File: config.mk
export PLATFORM = asap7
export DESIGN_NAME = bram_access_ctrl
export DESIGN_NICKNAME = d
export VERILOG_FILES = /design/src/rtl/bram_access_ctrl.sv
export SDC_FILE = /design/constraint.sdc
export NUM_CORES = 1
export LEC_CHECK = 0
export BUFFER_PORTS_ARGS = -buffer_cell BUFx2_ASAP7_75t_R
export CAP_MARGIN = 20
export CORE_ASPECT_RATIO = 0.5
export CORE_MARGIN = 0.5
export CORE_UTILIZATION = 40
export CORNER = BC
export DETAILED_ROUTE_END_ITERATION = 7
export PLACE_DENSITY_LB_ADDON = 0.08
export SYNTH_ARGS = -nofsm -noshare
export SYNTH_HDL_FRONTEND = slang
export SYNTH_SLANG_ARGS = --single-unit
File: constraint.sdc
# times in ps, capacitances in fF
create_clock -name clk -period 260 [get_ports clk]
set_clock_uncertainty 15 [all_clocks]
set_input_delay 39 -clock clk [delete_from_list [all_inputs] [get_ports clk]]
set_output_delay 39 -clock clk [all_outputs]
set_load 3 [all_outputs]
File: src/rtl/bram_access_ctrl.sv
// ---------------------------------------------------------------------------
// bram_access_ctrl
//
// Initiator-side controller for a 1-read/1-write synchronous RAM with a
// 1-cycle read latency and old-data-on-collision behaviour.
//
// After reset it fills every entry with INIT_VALUE. It then serves valid/ready
// read requests and fire-and-forget writes. Read data comes back through a
// 2-entry in-order response buffer that honours consumer backpressure. A write
// that hits the same address as a read accepted in the same cycle is forwarded,
// so every read returns the newest value.
//
// Ports:
//   clk            clock, all state on the rising edge
//   reset_n        asynchronous active-low reset
//   init_busy      high while the init fill runs
//   rd_req_valid   read request valid
//   rd_req_ready   controller accepts the read request
//   rd_req_addr    read address
//   rd_resp_valid  response data valid
//   rd_resp_ready  consumer accepts the response
//   rd_resp_data   response data
//   wr_valid       write request
//   wr_ready       write accepted this cycle
//   wr_addr        write address
//   wr_data        write data
//   mem_raddr      RAM read address
//   mem_rdata      RAM read data, valid one cycle after mem_raddr
//   mem_waddr      RAM write address
//   mem_wdata      RAM write data
//   mem_we         RAM write enable
// ---------------------------------------------------------------------------
module bram_access_ctrl #(
  parameter int BRAM_ADDR_WIDTH = 5,
  parameter int BRAM_DATA_WIDTH = 32,
  parameter int DATA_DEPTH      = 32,
  parameter logic [BRAM_DATA_WIDTH-1:0] INIT_VALUE = '0
) (
  input  logic                       clk,
  input  logic                       reset_n,
  output logic                       init_busy,
  input  logic                       rd_req_valid,
  output logic                       rd_req_ready,
  input  logic [BRAM_ADDR_WIDTH-1:0] rd_req_addr,
  output logic                       rd_resp_valid,
  input  logic                       rd_resp_ready,
  output logic [BRAM_DATA_WIDTH-1:0] rd_resp_data,
  input  logic                       wr_valid,
  output logic                       wr_ready,
  input  logic [BRAM_ADDR_WIDTH-1:0] wr_addr,
  input  logic [BRAM_DATA_WIDTH-1:0] wr_data,
  output logic [BRAM_ADDR_WIDTH-1:0] mem_raddr,
  input  logic [BRAM_DATA_WIDTH-1:0] mem_rdata,
  output logic [BRAM_ADDR_WIDTH-1:0] mem_waddr,
  output logic [BRAM_DATA_WIDTH-1:0] mem_wdata,
  output logic                       mem_we
);

  localparam logic [BRAM_ADDR_WIDTH-1:0] LAST_IDX = BRAM_ADDR_WIDTH'(DATA_DEPTH - 1);

  typedef enum logic {
    INIT = 1'b0,
    RUN  = 1'b1
  } state_t;

  state_t                       state;
  state_t                       state_next;
  logic [BRAM_ADDR_WIDTH-1:0]   init_cnt;

  logic                         rd_accept;
  logic                         s1_valid;
  logic                         fwd;
  logic [BRAM_DATA_WIDTH-1:0]   fwd_data;
  logic [BRAM_DATA_WIDTH-1:0]   capture_data;

  logic [BRAM_DATA_WIDTH-1:0]   fifo_mem [2];
  logic                         fifo_rd_ptr;
  logic                         fifo_wr_ptr;
  logic [1:0]                   fifo_occ;
  logic                         push;
  logic                         pop;
  logic [2:0]                   pending;

  // State register and init counter. The counter walks every RAM entry once
  // while in INIT and then freezes; only reset brings the FSM back to INIT.
  always_ff @(posedge clk or negedge reset_n) begin
    if (!reset_n) begin
      state    <= INIT;
      init_cnt <= '0;
    end else begin
      state <= state_next;
      if (state == INIT) begin
        init_cnt <= init_cnt + BRAM_ADDR_WIDTH'(1);
      end
    end
  end

  // Next-state and RAM/handshake outputs. During INIT the write port is owned
  // by the fill sequence and both client interfaces are held off. In RUN the
  // write port is a straight pass-through of the client write, and the read
  // address goes to the RAM combinationally so data arrives on the next cycle.
  always_comb begin
    state_next = state;
    init_busy  = 1'b0;
    wr_ready   = 1'b0;
    mem_we     = 1'b0;
    mem_waddr  = '0;
    mem_wdata  = '0;
    mem_raddr  = '0;
    case (state)
      INIT: begin
        init_busy = 1'b1;
        mem_we    = 1'b1;
        mem_waddr = init_cnt;
        mem_wdata = INIT_VALUE;
        if (init_cnt == LAST_IDX) begin
          state_next = RUN;
        end
      end
      RUN: begin
        wr_ready  = 1'b1;
        mem_we    = wr_valid;
        mem_waddr = wr_addr;
        mem_wdata = wr_data;
        mem_raddr = rd_req_addr;
      end
      default: begin
        state_next = INIT;
      end
    endcase
  end

  // Read flow control. A request is only accepted if the buffer can still
  // hold it once everything already in flight has landed, counting the pop
  // happening this cycle. This makes rd_req_ready depend combinationally on
  // rd_resp_ready, which is what lets a full buffer keep streaming.
  always_comb begin
    pop          = rd_resp_valid & rd_resp_ready;
    push         = s1_valid;
    pending      = {1'b0, fifo_occ} + {2'b00, s1_valid} - {2'b00, pop};
    rd_req_ready = (state == RUN) && (pending < 3'd2);
    rd_accept    = rd_req_valid & rd_req_ready;
    capture_data = fwd ? fwd_data : mem_rdata;
  end

  // Read pipeline stage. The RAM returns old data when a read and a write hit
  // the same address on the same edge, so a colliding write is remembered here
  // and substituted for the RAM data when the response is captured.
  always_ff @(posedge clk or negedge reset_n) begin
    if (!reset_n) begin
      s1_valid <= 1'b0;
      fwd      <= 1'b0;
      fwd_data <= '0;
    end else begin
      s1_valid <= rd_accept;
      fwd      <= rd_accept && wr_valid && wr_ready && (wr_addr == rd_req_addr);
      fwd_data <= wr_data;
    end
  end

  // Response buffer control. Pointers and occupancy are reset so in-flight
  // responses vanish on reset; push and pop on the same edge leave the
  // occupancy unchanged at any fill level.
  always_ff @(posedge clk or negedge reset_n) begin
    if (!reset_n) begin
      fifo_rd_ptr <= 1'b0;
      fifo_wr_ptr <= 1'b0;
      fifo_occ    <= 2'd0;
    end else begin
      if (push) begin
        fifo_wr_ptr <= ~fifo_wr_ptr;
      end
      if (pop) begin
        fifo_rd_ptr <= ~fifo_rd_ptr;
      end
      case ({push, pop})
        2'b10:   fifo_occ <= fifo_occ + 2'd1;
        2'b01:   fifo_occ <= fifo_occ - 2'd1;
        default: fifo_occ <= fifo_occ;
      endcase
    end
  end

  // Response buffer storage. The data needs no reset because nothing reads a
  // slot before it has been written since the last reset.
  always_ff @(posedge clk) begin
    if (push) begin
      fifo_mem[fifo_wr_ptr] <= capture_data;
    end
  end

  // Response outputs, with the data forced to zero while the buffer is empty.
  always_comb begin
    rd_resp_valid = (fifo_occ != 2'd0);
    rd_resp_data  = rd_resp_valid ? fifo_mem[fifo_rd_ptr] : '0;
  end

endmodule

==> impl_results.md, run 1 <==
* Outcome: finished clean
* PD cells at 29100 nW/um2
* CP delay by family, top: flip-flops
* Least-Margin Pin Slew at 167 ps
* YS warnings at 1
* Core area at 203 um2
* Crit-path slowest cell: DFFASRHQNx1
* M4 WL at 120 um
* TritonCTS Buffers at 9
* Async set-reset flop share out of synthesis at 0.407
* Crit path time final at 255 ps
* Die W at 21.4 um
* Leak at 0.0605 uW
* Root buf cell: BUFx4
* Cell row count at 37
* CP Max Fanout at 28
* Pin count of the biggest net entering global routing at 57
* Iteration-0 DRC count of the detailed router at 77
* Final ANT Viol Nets at 0
* CP Capture Point: rd_resp_data[5]
* Setup crit end kind: output port
* Number of port buffers at 157
* Clock Sink Count at 108
* Worst R2R Start: push
* Vias per cell at 6.39
* Routed Wire Length at 1.73 mm
* IO Count at 158
* Design Area, Final at 108 um2
* Syn_area_per_cell at 0.157 um2
* ANT cells at 0
* Share of cells above drive strength 1 at 0.638
* Starting Density at 0.410
* Register bit count reported by yosys at 108
* DR WL/cell at 1.86 um
* Residual DRC count at 0
* Hold Vio Cnt, Final at 0
* Final setup viols at 0
* Final Max Slew Viols at 0
* Fillers at 1112
* Die H at 11.2 um
* Fmax at 3920 MHz
* Area growth, synth to finish at 30.0%
* Hold slack at 6.06 ps
* Worst r2r dst: fifo_mem[0][13]
* Levels on crit path at 4
* M2 wire length at 753 um
* Max cap viols at 0
* Cell count of the worst reg-to-reg path at 5
* Total GRT Usage at 0.0905
* Clock buffer depth at 2
* Most used flip-flop cell after synthesis: DFFHQNx1
* Vias in the first global route at 5786
* Peak supply drop at 7.51 mV
* Post-synth cell types at 30
* Cells after synthesis at 531
* Buf/Inv on CP at 2
* Clock Latency Late Sink at 50 ps
* WP data arrival at 201 ps
* Htree depth at 3
* Slew HR at 0.480
* GP Congestion at 0.538
* WP data required at 206 ps
* TritonRoute pass-1 iters at 2
* Critical path class: register to output port
* DPL Wire Length at 1.17 mm
* Die Area at 239 um2
* Post-Synthesis Cell Area at 83.1 um2
* Global-route wire length before repair at 2.70 mm
* Overflow after GRT at 0
* Seq/Total Area, Yosys at 0.425
* Placed Area at 95.5 um2
* HP Class: input pin to register
* Routed via count at 5951
* Setup TNS at 0 ps
* Final #Nets at 932
* Crit path launch type: register
* Beginning of the critical path: fifo_occ[1]
* CTS clk-pin slew, worst paths at 23 ps
* Final period util at 0.980
* M3 WL post-DR at 799 um
* CTS tree: built
* Worst path cell trace: NAND2x2, BUFx12f, OA211x2, BUFx3
* Slowest stage delay, CP at 57 ps
* Reg2Reg Setup Slack at 55 ps
[kinds of logic after synthesis]
family	count (synthesis)	share of synthesized area
xor+xnor	13	0.0253
flops	108	0.425
other cells	1	0.000526
simple gates	186	0.198
compound gates	142	0.274
buf+inv	81	0.0768
[registers in the layout (all words and copies together) (netlist names)]
signal	count
fifo_mem	64
fifo_occ	2
fifo_rd_ptr	1
fifo_wr_ptr	1
fwd	1
fwd_data	32
init_cnt	5
push	1
state	1
[how the worst min path moves through the flow]
| stage | startpoint | to | depth (start not counted) |
|---|---|---|---|
| floorplan | reset_n | fifo_occ[0] | 0 |
| global placement | wr_data[5] | fwd_data[5] | 1 |
| detailed placement | wr_data[5] | fwd_data[5] | 1 |
| CTS | mem_rdata[11] | fifo_mem[1][11] | 3 |
| global route | rd_resp_ready | fifo_rd_ptr | 3 |
| finish | rd_resp_ready | fifo_rd_ptr | 3 |
[routing by layer]
metal  up-vias  GRT usage  part of all wire
M7           -          0                 0
M2        3208      0.212              0.43
M6           0          0                 0
M3         275      0.175              0.46
M1        2358          -                 -
M5           0     0.0215             0.033
M4         110     0.0343             0.069
[stage by stage]
stage                     instances   util  setup WS (ps)  power (uW)
after global placement          779  0.471           50.8        2670
final                           932  0.533           5.20        3140
after floorplan                 574      -           62.6        2390
after global routing            932  0.533         -0.673        3250
after detailed placement        779  0.471           48.3        2680
after CTS                       927  0.530         0.0249        3130
[cell usage in the layout, fill, tap and decap left out, types with 5 or more instances in the layout]
| master | n |
|---|---|
| BUFx2 | 289 |
| AND2x2 | 77 |
| NAND2x1 | 67 |
| DFFHQNx1 | 64 |
| AO31x2 | 56 |
| DFFASRHQNx1 | 44 |
| TIEHIx1 | 44 |
| INVx1 | 38 |
| AOI21x1 | 37 |
| OA211x2 | 32 |
| OR2x2 | 30 |
| BUFx3 | 16 |
| XNOR2x2 | 11 |
| OA21x2 | 10 |
| BUFx4 | 9 |
| AO21x1 | 5 |
[Yosys cell counts (2+ instances only)]
library cell / number / area [um2]
INVx1: 38 / 1.66
BUFx3: 10 / 0.875
AND2x2: 77 / 6.74
NAND2x1: 68 / 5.95
BUFx2: 14 / 1.02
OR5x1: 2 / 0.233
AND3x1: 3 / 0.262
OR2x2: 30 / 2.62
OA21x2: 10 / 1.02
DFFASRHQNx1: 44 / 16.7
BUFx4f: 5 / 0.583
BUFx12f: 3 / 0.787
AO21x1: 6 / 0.525
BUFx6f: 9 / 1.31
OA211x2: 32 / 3.73
AND4x1: 2 / 0.204
AO31x2: 56 / 13.1
AOI21x1: 37 / 4.32
XNOR2x2: 11 / 1.76
DFFHQNx1: 64 / 18.7
[timing repair]
item                       4_1_cts  5_1_grt
setup endpoints to repair       27       32
hold buffers                   130        2
hold endpoints to repair        90        2
setup buffers                    2        3
gates resized for setup          1       10
cloned                           0        0
pin swaps                        1        2
[power breakdown]
group / internal (uW) / switching [uW]
registers: 940 / 137
clock network: 211 / 205
logic: 853 / 798
total: 2000 / 1140
[layout make-up]
cell class	instances	area, um2	share of cell area
Tie cell	44	1.92	0.0178
Timing Repair Buffer	309	23.2	0.215
Sequential cell	108	35.3	0.327
Multi-Input combinational cell	341	41.4	0.383
Tap cell	74	2.16	0.0200
Clock buffer	15	2.13	0.0197
Inverter	40	1.81	0.0167
Clock inverter	1	0.0729	0.000675
[tightest hold or removal path, cell delays in order]
cell	delay, ps
BUFx2	14
AND2x2	15
XNOR2x2	17
No activity file was read; power rests on OpenSTA's default activity.
==> inputs of run 2 (changes only) <==
--- a/config.mk
+++ b/config.mk
@@ -11,8 +11,8 @@
 export CORE_MARGIN = 0.5
 export CORE_UTILIZATION = 40
 export CORNER = BC
+export CTS_BUF_LIST = BUFx16f_ASAP7_75t_R
 export DETAILED_ROUTE_END_ITERATION = 7
-export PLACE_DENSITY_LB_ADDON = 0.08
 export SYNTH_ARGS = -nofsm -noshare
 export SYNTH_HDL_FRONTEND = slang
 export SYNTH_SLANG_ARGS = --single-unit
==> run 2 against run 1 <==
Against the previous run: fmax grew 1.1%; register-to-register slack improved by 3 ps; cell count fell by 7.9%; core utilization fell by 2.3 points; power increased by 2.7%; sequential cell count is the same; first-iteration DRC count fell by 7.8%; via count decreased by 6.2%; combinational power shrank 4%; critical endpoint is now rd_resp_data[11]; largest cell class unchanged; highest routed layer unchanged.
==> impl_results.md, run 2 (synthesized netlist as in run 1, its figures left out) <==
* Outcome: finished clean (unchanged)
* Residual DRC count at 0 (unchanged)
* HP Class: input pin to register (unchanged)
* CTS clk-pin slew, worst paths at 14 ps (was 23 ps)
* Setup bufs post-CTS at 0 (was 2)
* Iteration-0 DRC count of the detailed router at 71 (was 77)
* Hold slack at 4.27 ps (was 6.06 ps)
* Slowest stage delay, CP at 55 ps (was 57 ps)
* WP data arrival at 198 ps (was 201 ps)
* GP Congestion at 0.525 (was 0.538)
* Die Area at 239 um2 (unchanged)
* Die W at 21.4 um (unchanged)
* FF/Latch Area at 35.3 um2 (unchanged)
* TritonCTS Buffers at 9 (unchanged)
* DR WL/cell at 1.91 um (was 1.86 um)
* Crit-path slowest cell: DFFASRHQNx1 (unchanged)
* Least-Margin Pin Slew at 163 ps (was 167 ps)
* Max cap viols at 0 (unchanged)
* RSZ-0062 raised after global routing: false
* Final period util at 0.970 (was 0.980)
* Biggest register: fifo_mem (unchanged)
* Clock buffer depth at 2 (unchanged)
* Placed Area at 95.3 um2 (was 95.5 um2)
* Resized Gates After CTS at 0 (was 1)
* Clock Latency Late Sink at 41 ps (was 50 ps)
* Starting Density at 0.410 (unchanged)
* Pin count of the biggest net entering global routing at 57 (unchanged)
* TritonRoute pass-1 iters at 2 (unchanged)
* Setup ws final at 7.85 ps (was 5.20 ps)
* Vias per cell at 6.51 (was 6.39)
* CP delay by family, top: flip-flops (unchanged)
* Core area at 203 um2 (unchanged)
* Fmax at 3970 MHz (was 3920 MHz)
* Total GRT Usage at 0.0861 (was 0.0905)
* Buf/Inv on CP at 2 (unchanged)
* Peak supply drop at 8.48 mV (was 7.51 mV)
* Final #Nets at 858 (was 932)
* Cell row count at 37 (unchanged)
* Crit path time final at 252 ps (was 255 ps)
* Setup crit end kind: output port (unchanged)
* Hold Vio Cnt, Final at 0 (unchanged)
* Largest register FFs at 64 (unchanged)
* Root buf cell: BUFx16f (was BUFx4)
* Routed Wire Length at 1.64 mm (was 1.73 mm)
* Number of port buffers at 157 (unchanged)
* DPL Wire Length at 1.14 mm (was 1.17 mm)
* Final ANT Viol Nets at 0 (unchanged)
* Placed instance count at 777 (was 779)
* Global-route wire length before repair at 2.59 mm (was 2.70 mm)
* ANT cells at 0 (unchanged)
* CP Max Fanout at 28 (unchanged)
* Commonest non-fill, non-tap cells in the layout: 222 x BUFx2, 77 x AND2x2, 68 x NAND2x1, 64 x DFFHQNx1, 56 x AO31x2 (was 289 x BUFx2, 77 x AND2x2, 67 x NAND2x1, 64 x DFFHQNx1, 56 x AO31x2)
* Final std cells w/o fill at 858 (was 932)
* Fillers at 1066 (was 1112)
* Area growth, synth to finish at 24.4% (was 30.0%)
* Design Area, Final at 103 um2 (was 108 um2)
* Largest regs: fifo_mem x64, fwd_data x32, init_cnt x5 (unchanged)
* Worst path cell trace: NAND2x1, BUFx6f, OA211x2, BUFx2 (was NAND2x2, BUFx12f, OA211x2, BUFx3)
* Setup TNS at 0 ps (unchanged)
* Die H at 11.2 um (unchanged)
* PD cells at 31300 nW/um2 (was 29100 nW/um2)
* Final setup viols at 0 (unchanged)
* Vias in the first global route at 5607 (was 5786)
* Slew HR at 0.491 (was 0.480)
* Share of cells above drive strength 1 at 0.601 (was 0.638)
* IO Count at 158 (unchanged)
* Overflow after GRT at 0 (unchanged)
* Worst slack at placement at 50.8 ps (was 48.3 ps)
* WP data required at 206 ps (about the same)
* Htree depth at 3 (unchanged)
* CTS tree: built (unchanged)
* Footprint of the multi-input gates at 41.3 um2 (was 41.4 um2)
* Final Max Slew Viols at 0 (unchanged)
* Crit path launch type: register (unchanged)
* Critical path class: register to output port (unchanged)
* Routed via count at 5585 (was 5951)
* Clock Sink Count at 108 (unchanged)
* Leak at 0.0579 uW (was 0.0605 uW)
* Commonest non-fill, non-tap cell in the layout: BUFx2 (unchanged)
[run 2: changes by cell type in the layout (fill, tap and decap cells not counted), moves of 2 or more]
| cell | delta |
|---|---|
| BUFx16f | +9 |
| INVx2 | +5 |
| BUFx2 | -67 |
| BUFx4f | -2 |
| BUFx4 | -9 |
| BUFx3 | -6 |
| BUFx12 | -2 |
[run 2: final timing paths]
path | slack (ps) | cells after the start | start | endpoint
max reg2reg | 58 | 4 | push | fifo_mem[0][7]
min in group asynchronous | 8 | 1 | reset_n | init_cnt[1]
min reg2reg | 29 | 2 | fifo_mem[0][15] | fifo_mem[0][15]
max | 8 | 4 | fifo_occ[0] | rd_resp_data[11]
max in group asynchronous | 179 | 1 | reset_n | fwd_data[12]
min | 4 | 3 | wr_valid | fwd
[run 2: report_power, final]
group,leakage (uW),internal (uW),switching [uW],total [uW]
clock network,0.00320,324,244,568
logic,0.0397,799,782,1580
registers,0.0150,948,135,1080
total,0.0579,2070,1160,3230
[run 2: per-layer routing]
metal / wire length [um] / vias to the layer above / track usage
M7: 0 / - / 0
M6: 0 / 0 / 0
M5: 69 / 0 / 0.0233
M4: 122 / 115 / 0.0308
M3: 773 / 300 / 0.175
M2: 672 / 2960 / 0.191
M1: - / 2210 / -
[run 2: final cells by class]
cell class                      count  area share
Inverter                           40      0.0175
Tap cell                           74      0.0209
Clock buffer                        9      0.0279
Tie cell                           44      0.0186
Sequential cell                   108       0.342
Clock inverter                      7     0.00423
Timing Repair Buffer              235       0.169
Multi-Input combinational cell    341       0.400
[run 2: what timing repair did]
item / 4_1_cts / 5_1_grt
endpoints found under the setup margin: 0 / 0
hold buffers: 65 / 0
hold endpoints to repair: 33 / 0
[run 2: worst register-to-register path, stage by stage (launching register included)]
cell	delay [ps]
DFFASRHQNx1	69
INVx1	15
BUFx3	44
AOI21x1	28
AO31x2	21
[run 2: metrics by stage]
step	power (uW)	util
after floorplan	2390	-
after global placement	2650	0.470
after detailed placement	2670	0.470
after CTS	3250	0.510
after global routing	3340	0.510
final	3230	0.510
==> inputs of run 3 (changes only) <==
--- a/config.mk
+++ b/config.mk
@@ -5,6 +5,7 @@
 export SDC_FILE = /design/constraint.sdc
 export NUM_CORES = 1
 export LEC_CHECK = 0
+export ABC_AREA = 1
 export BUFFER_PORTS_ARGS = -buffer_cell BUFx2_ASAP7_75t_R
 export CAP_MARGIN = 20
 export CORE_ASPECT_RATIO = 0.5
==> run 3 against run 2 <==
Against the previous run: global-route usage is 0.34 points lower; synthesized area is 13% lower; combinational power is 15% lower; cell count is 4.1% lower; critical path depth is 1 higher; largest cell class is now registers; largest power group unchanged; highest routed layer unchanged.
==> impl_results.md, run 3 <==
* Final #Nets at 827 (was 858)
* Setup TNS at 0 ps (unchanged)
* Final period util at 0.954 (was 0.970)
* Share of cells above drive strength 1 at 0.400 (was 0.601)
* Final Power at 3060 uW (was 3230 uW)
* Die Area at 210 um2 (was 239 um2)
* FF/Latch Area at 35.3 um2 (unchanged)
* YS warnings at 1 (unchanged)
* Overflow after GRT at 0 (unchanged)
* Clock Latency Late Sink at 39 ps (was 41 ps)
* Post-synth top area cell: DFFHQNx1 (unchanged)
* Total GRT Usage at 0.0827 (was 0.0861)
* WP data required at 206 ps (about the same)
* Worst hold path depth at 3 (unchanged)
* Hold slack at 6.98 ps (was 4.27 ps)
* Fillers at 995 (was 1066)
* Beginning of the critical path: state (was fifo_occ[0])
* Max cap viols at 0 (unchanged)
* Post-synth cell types at 24 (was 30)
* CP delay by family, top: buffers and inverters (was flip-flops)
* Crit-path slowest cell: DFFASRHQNx1 (unchanged)
* Least-Margin Pin Slew at 156 ps (was 163 ps)
* Cell count of the worst reg-to-reg path at 4 (unchanged)
* Routed via count at 5139 (was 5585)
* Pin count of the biggest net entering global routing at 65 (was 57)
* Final setup viols at 0 (unchanged)
* Leak at 0.0495 uW (was 0.0579 uW)
* Clock Sink Count at 108 (unchanged)
* Final ANT Viol Nets at 0 (unchanged)
* CP Capture Point: mem_waddr[0] (was rd_resp_data[11])
* Setup ws final at 11.9 ps (was 7.85 ps)
* Crit path time final at 248 ps (was 252 ps)
* Vias in the first global route at 5077 (was 5607)
* Commonest non-fill, non-tap cell in the layout: BUFx2 (unchanged)
* Global-route wire length before repair at 2.26 mm (was 2.59 mm)
* Final Max Slew Viols at 0 (unchanged)
* IO Count at 158 (unchanged)
* Most used flip-flop cell after synthesis: DFFHQNx1 (unchanged)
* Top cells by area, synth: DFFHQNx1 26%, DFFASRHQNx1 23%, AO21x1 16% (was DFFHQNx1 22%, DFFASRHQNx1 20%, AO31x2 16%)
* Register bit count reported by yosys at 108 (unchanged)
* Clock buffer depth at 2 (unchanged)
* CTS clk-pin slew, worst paths at 10 ps (was 14 ps)
* Largest regs: fifo_mem x64, fwd_data x32, init_cnt x5 (unchanged)
* CP Max Fanout at 36 (was 28)
* DR WL/cell at 1.66 um (was 1.91 um)
* Syn_area_per_cell at 0.144 um2 (was 0.157 um2)
* ANT cells at 0 (unchanged)
* Post-Synthesis Cell Area at 72.1 um2 (was 83.1 um2)
* Most numerous cell in the Yosys netlist: AO21x1 (was AND2x2)
* Die H at 10.5 um (was 11.2 um)
* PD cells at 32900 nW/um2 (was 31300 nW/um2)
* Slew HR at 0.512 (was 0.491)
* WP data arrival at 194 ps (was 198 ps)
* Seq/Total Area, Yosys at 0.490 (was 0.425)
* Root buf cell: BUFx16f (unchanged)
* Worst slack at placement at 41.4 ps (was 50.8 ps)
* Starting Density at 0.404 (was 0.410)
* Routed Wire Length at 1.37 mm (was 1.64 mm)
* HP Class: input pin to register (unchanged)
* Fin util at 0.521 (was 0.510)
* Largest register FFs at 64 (unchanged)
* Top-area cell type share of the netlist area at 0.259 (was 0.225)
* Core area at 179 um2 (was 203 um2)
* Outcome: finished clean (unchanged)
* Fmax at 4030 MHz (was 3970 MHz)
* Residual DRC count at 0 (unchanged)
* Footprint of the multi-input gates at 32.5 um2 (was 41.3 um2)
* CTS tree: built (unchanged)
* Hold Vio Cnt, Final at 0 (unchanged)
* Worst path cell trace: INVx1, BUFx4, NOR2x1, AO21x1, BUFx2 (was NAND2x1, BUFx6f, OA211x2, BUFx2)
* Area growth, synth to finish at 28.9% (was 24.4%)
* GP Congestion at 0.535 (was 0.525)
* Buf/Inv on CP at 3 (was 2)
* Async set-reset flop share out of synthesis at 0.407 (unchanged)
* Biggest register: fifo_mem (unchanged)
* TritonCTS Buffers at 9 (unchanged)
* Cells after synthesis at 500 (was 531)
* TritonRoute pass-1 iters at 4 (was 2)
* Critical path class: register to output port (unchanged)
* Number of port buffers at 157 (unchanged)
* Vias per cell at 6.24 (was 6.51)
* Setup crit end kind: output port (unchanged)
* Commonest cells post-synth: 134 x AO21x1, 109 x NOR2x1, 64 x DFFHQNx1, 44 x DFFASRHQNx1, 39 x AND2x2 (was 77 x AND2x2, 68 x NAND2x1, 64 x DFFHQNx1, 56 x AO31x2, 44 x DFFASRHQNx1)
* Worst r2r dst: fifo_mem[1][11] (was fifo_mem[0][7])
* Peak supply drop at 7.96 mV (was 8.48 mV)
* Reg2Reg Setup Slack at 72 ps (was 58 ps)
* RSZ-0062 raised after global routing: false (unchanged)
* DPL Wire Length at 895 um (was 1.14 mm)
* Slowest stage delay, CP at 44 ps (was 55 ps)
* Cell row count at 35 (was 37)
* Commonest non-fill, non-tap cells in the layout: 221 x BUFx2, 134 x AO21x1, 109 x NOR2x1, 64 x DFFHQNx1 (was 222 x BUFx2, 77 x AND2x2, 68 x NAND2x1, 64 x DFFHQNx1, 56 x AO31x2)
* Levels on crit path at 5 (was 4)
* Iteration-0 DRC count of the detailed router at 81 (was 71)
* Htree depth at 3 (unchanged)
* Crit path launch type: register (unchanged)
* Worst R2R Start: push (unchanged)
* Die W at 20.0 um (was 21.4 um)
run 3: worst min-delay path by stage:
stage	startpoint	to	slack, ps
global route	rd_req_valid	push	5
detailed placement	wr_data[26]	fwd_data[26]	26
finish	rd_req_valid	push	7
CTS	rd_req_valid	push	4
floorplan	reset_n	fifo_occ[0]	7
global placement	wr_data[3]	fwd_data[3]	26
run 3: per-stage QoR:
step           std cells  instance area, um2
2_1_floorplan        543                74.0
3_3_place_gp         742                84.7
3_5_place_dp         742                84.7
4_1_cts              823                92.9
5_1_grt              823                93.0
6_report             823                93.0
run 3: logic make-up (layout without fill, tap and decap cells):
logic type / Yosys count / in the layout / share of synthesized area
other cells: 1 / 44 / 0.000606
xor+xnor: 12 / 12 / 0.0267
buf+inv: 48 / 258 / 0.0596
simple gates: 159 / 159 / 0.197
compound gates: 172 / 172 / 0.226
flops: 108 / 108 / 0.490
run 3: repair_timing:
action                                 4_1_cts  5_1_grt
hold buffers                                64        0
endpoints found under the hold margin       32        0
pin swaps                                    0        0
resized for setup                            0        2
setup buffers                                1        0
setup endpoints to repair                   20       10
run 3: per-layer routing:
metal	track usage	wire (um)	vias to the layer above
M7	0	0	-
M6	0	0	0
M5	0.0245	63	0
M4	0.0357	95	106
M3	0.166	629	241
M2	0.179	578	2709
M1	-	-	2083
run 3: worst min-delay path, cell delays in order:
cell and delay, ps:
BUFx2 11, NAND3x1 13, INVx1 7
run 3: where the power goes:
part / leakage [uW] / internal [uW] / total [uW] / switching (uW)
combinational: 0.0309 / 633 / 1350 / 715
clock: 0.00344 / 356 / 595 / 239
sequential: 0.0152 / 946 / 1110 / 168
run 3: layout make-up:
cell class | instances | share of cell area
timing repair buffer | 230 | 0.184
clock inverter | 6 | 0.00361
clock buffer | 10 | 0.0345
tie | 44 | 0.0207
inverter | 12 | 0.00627
sequential | 108 | 0.380
tap | 70 | 0.0220
multi-input combinational | 343 | 0.349
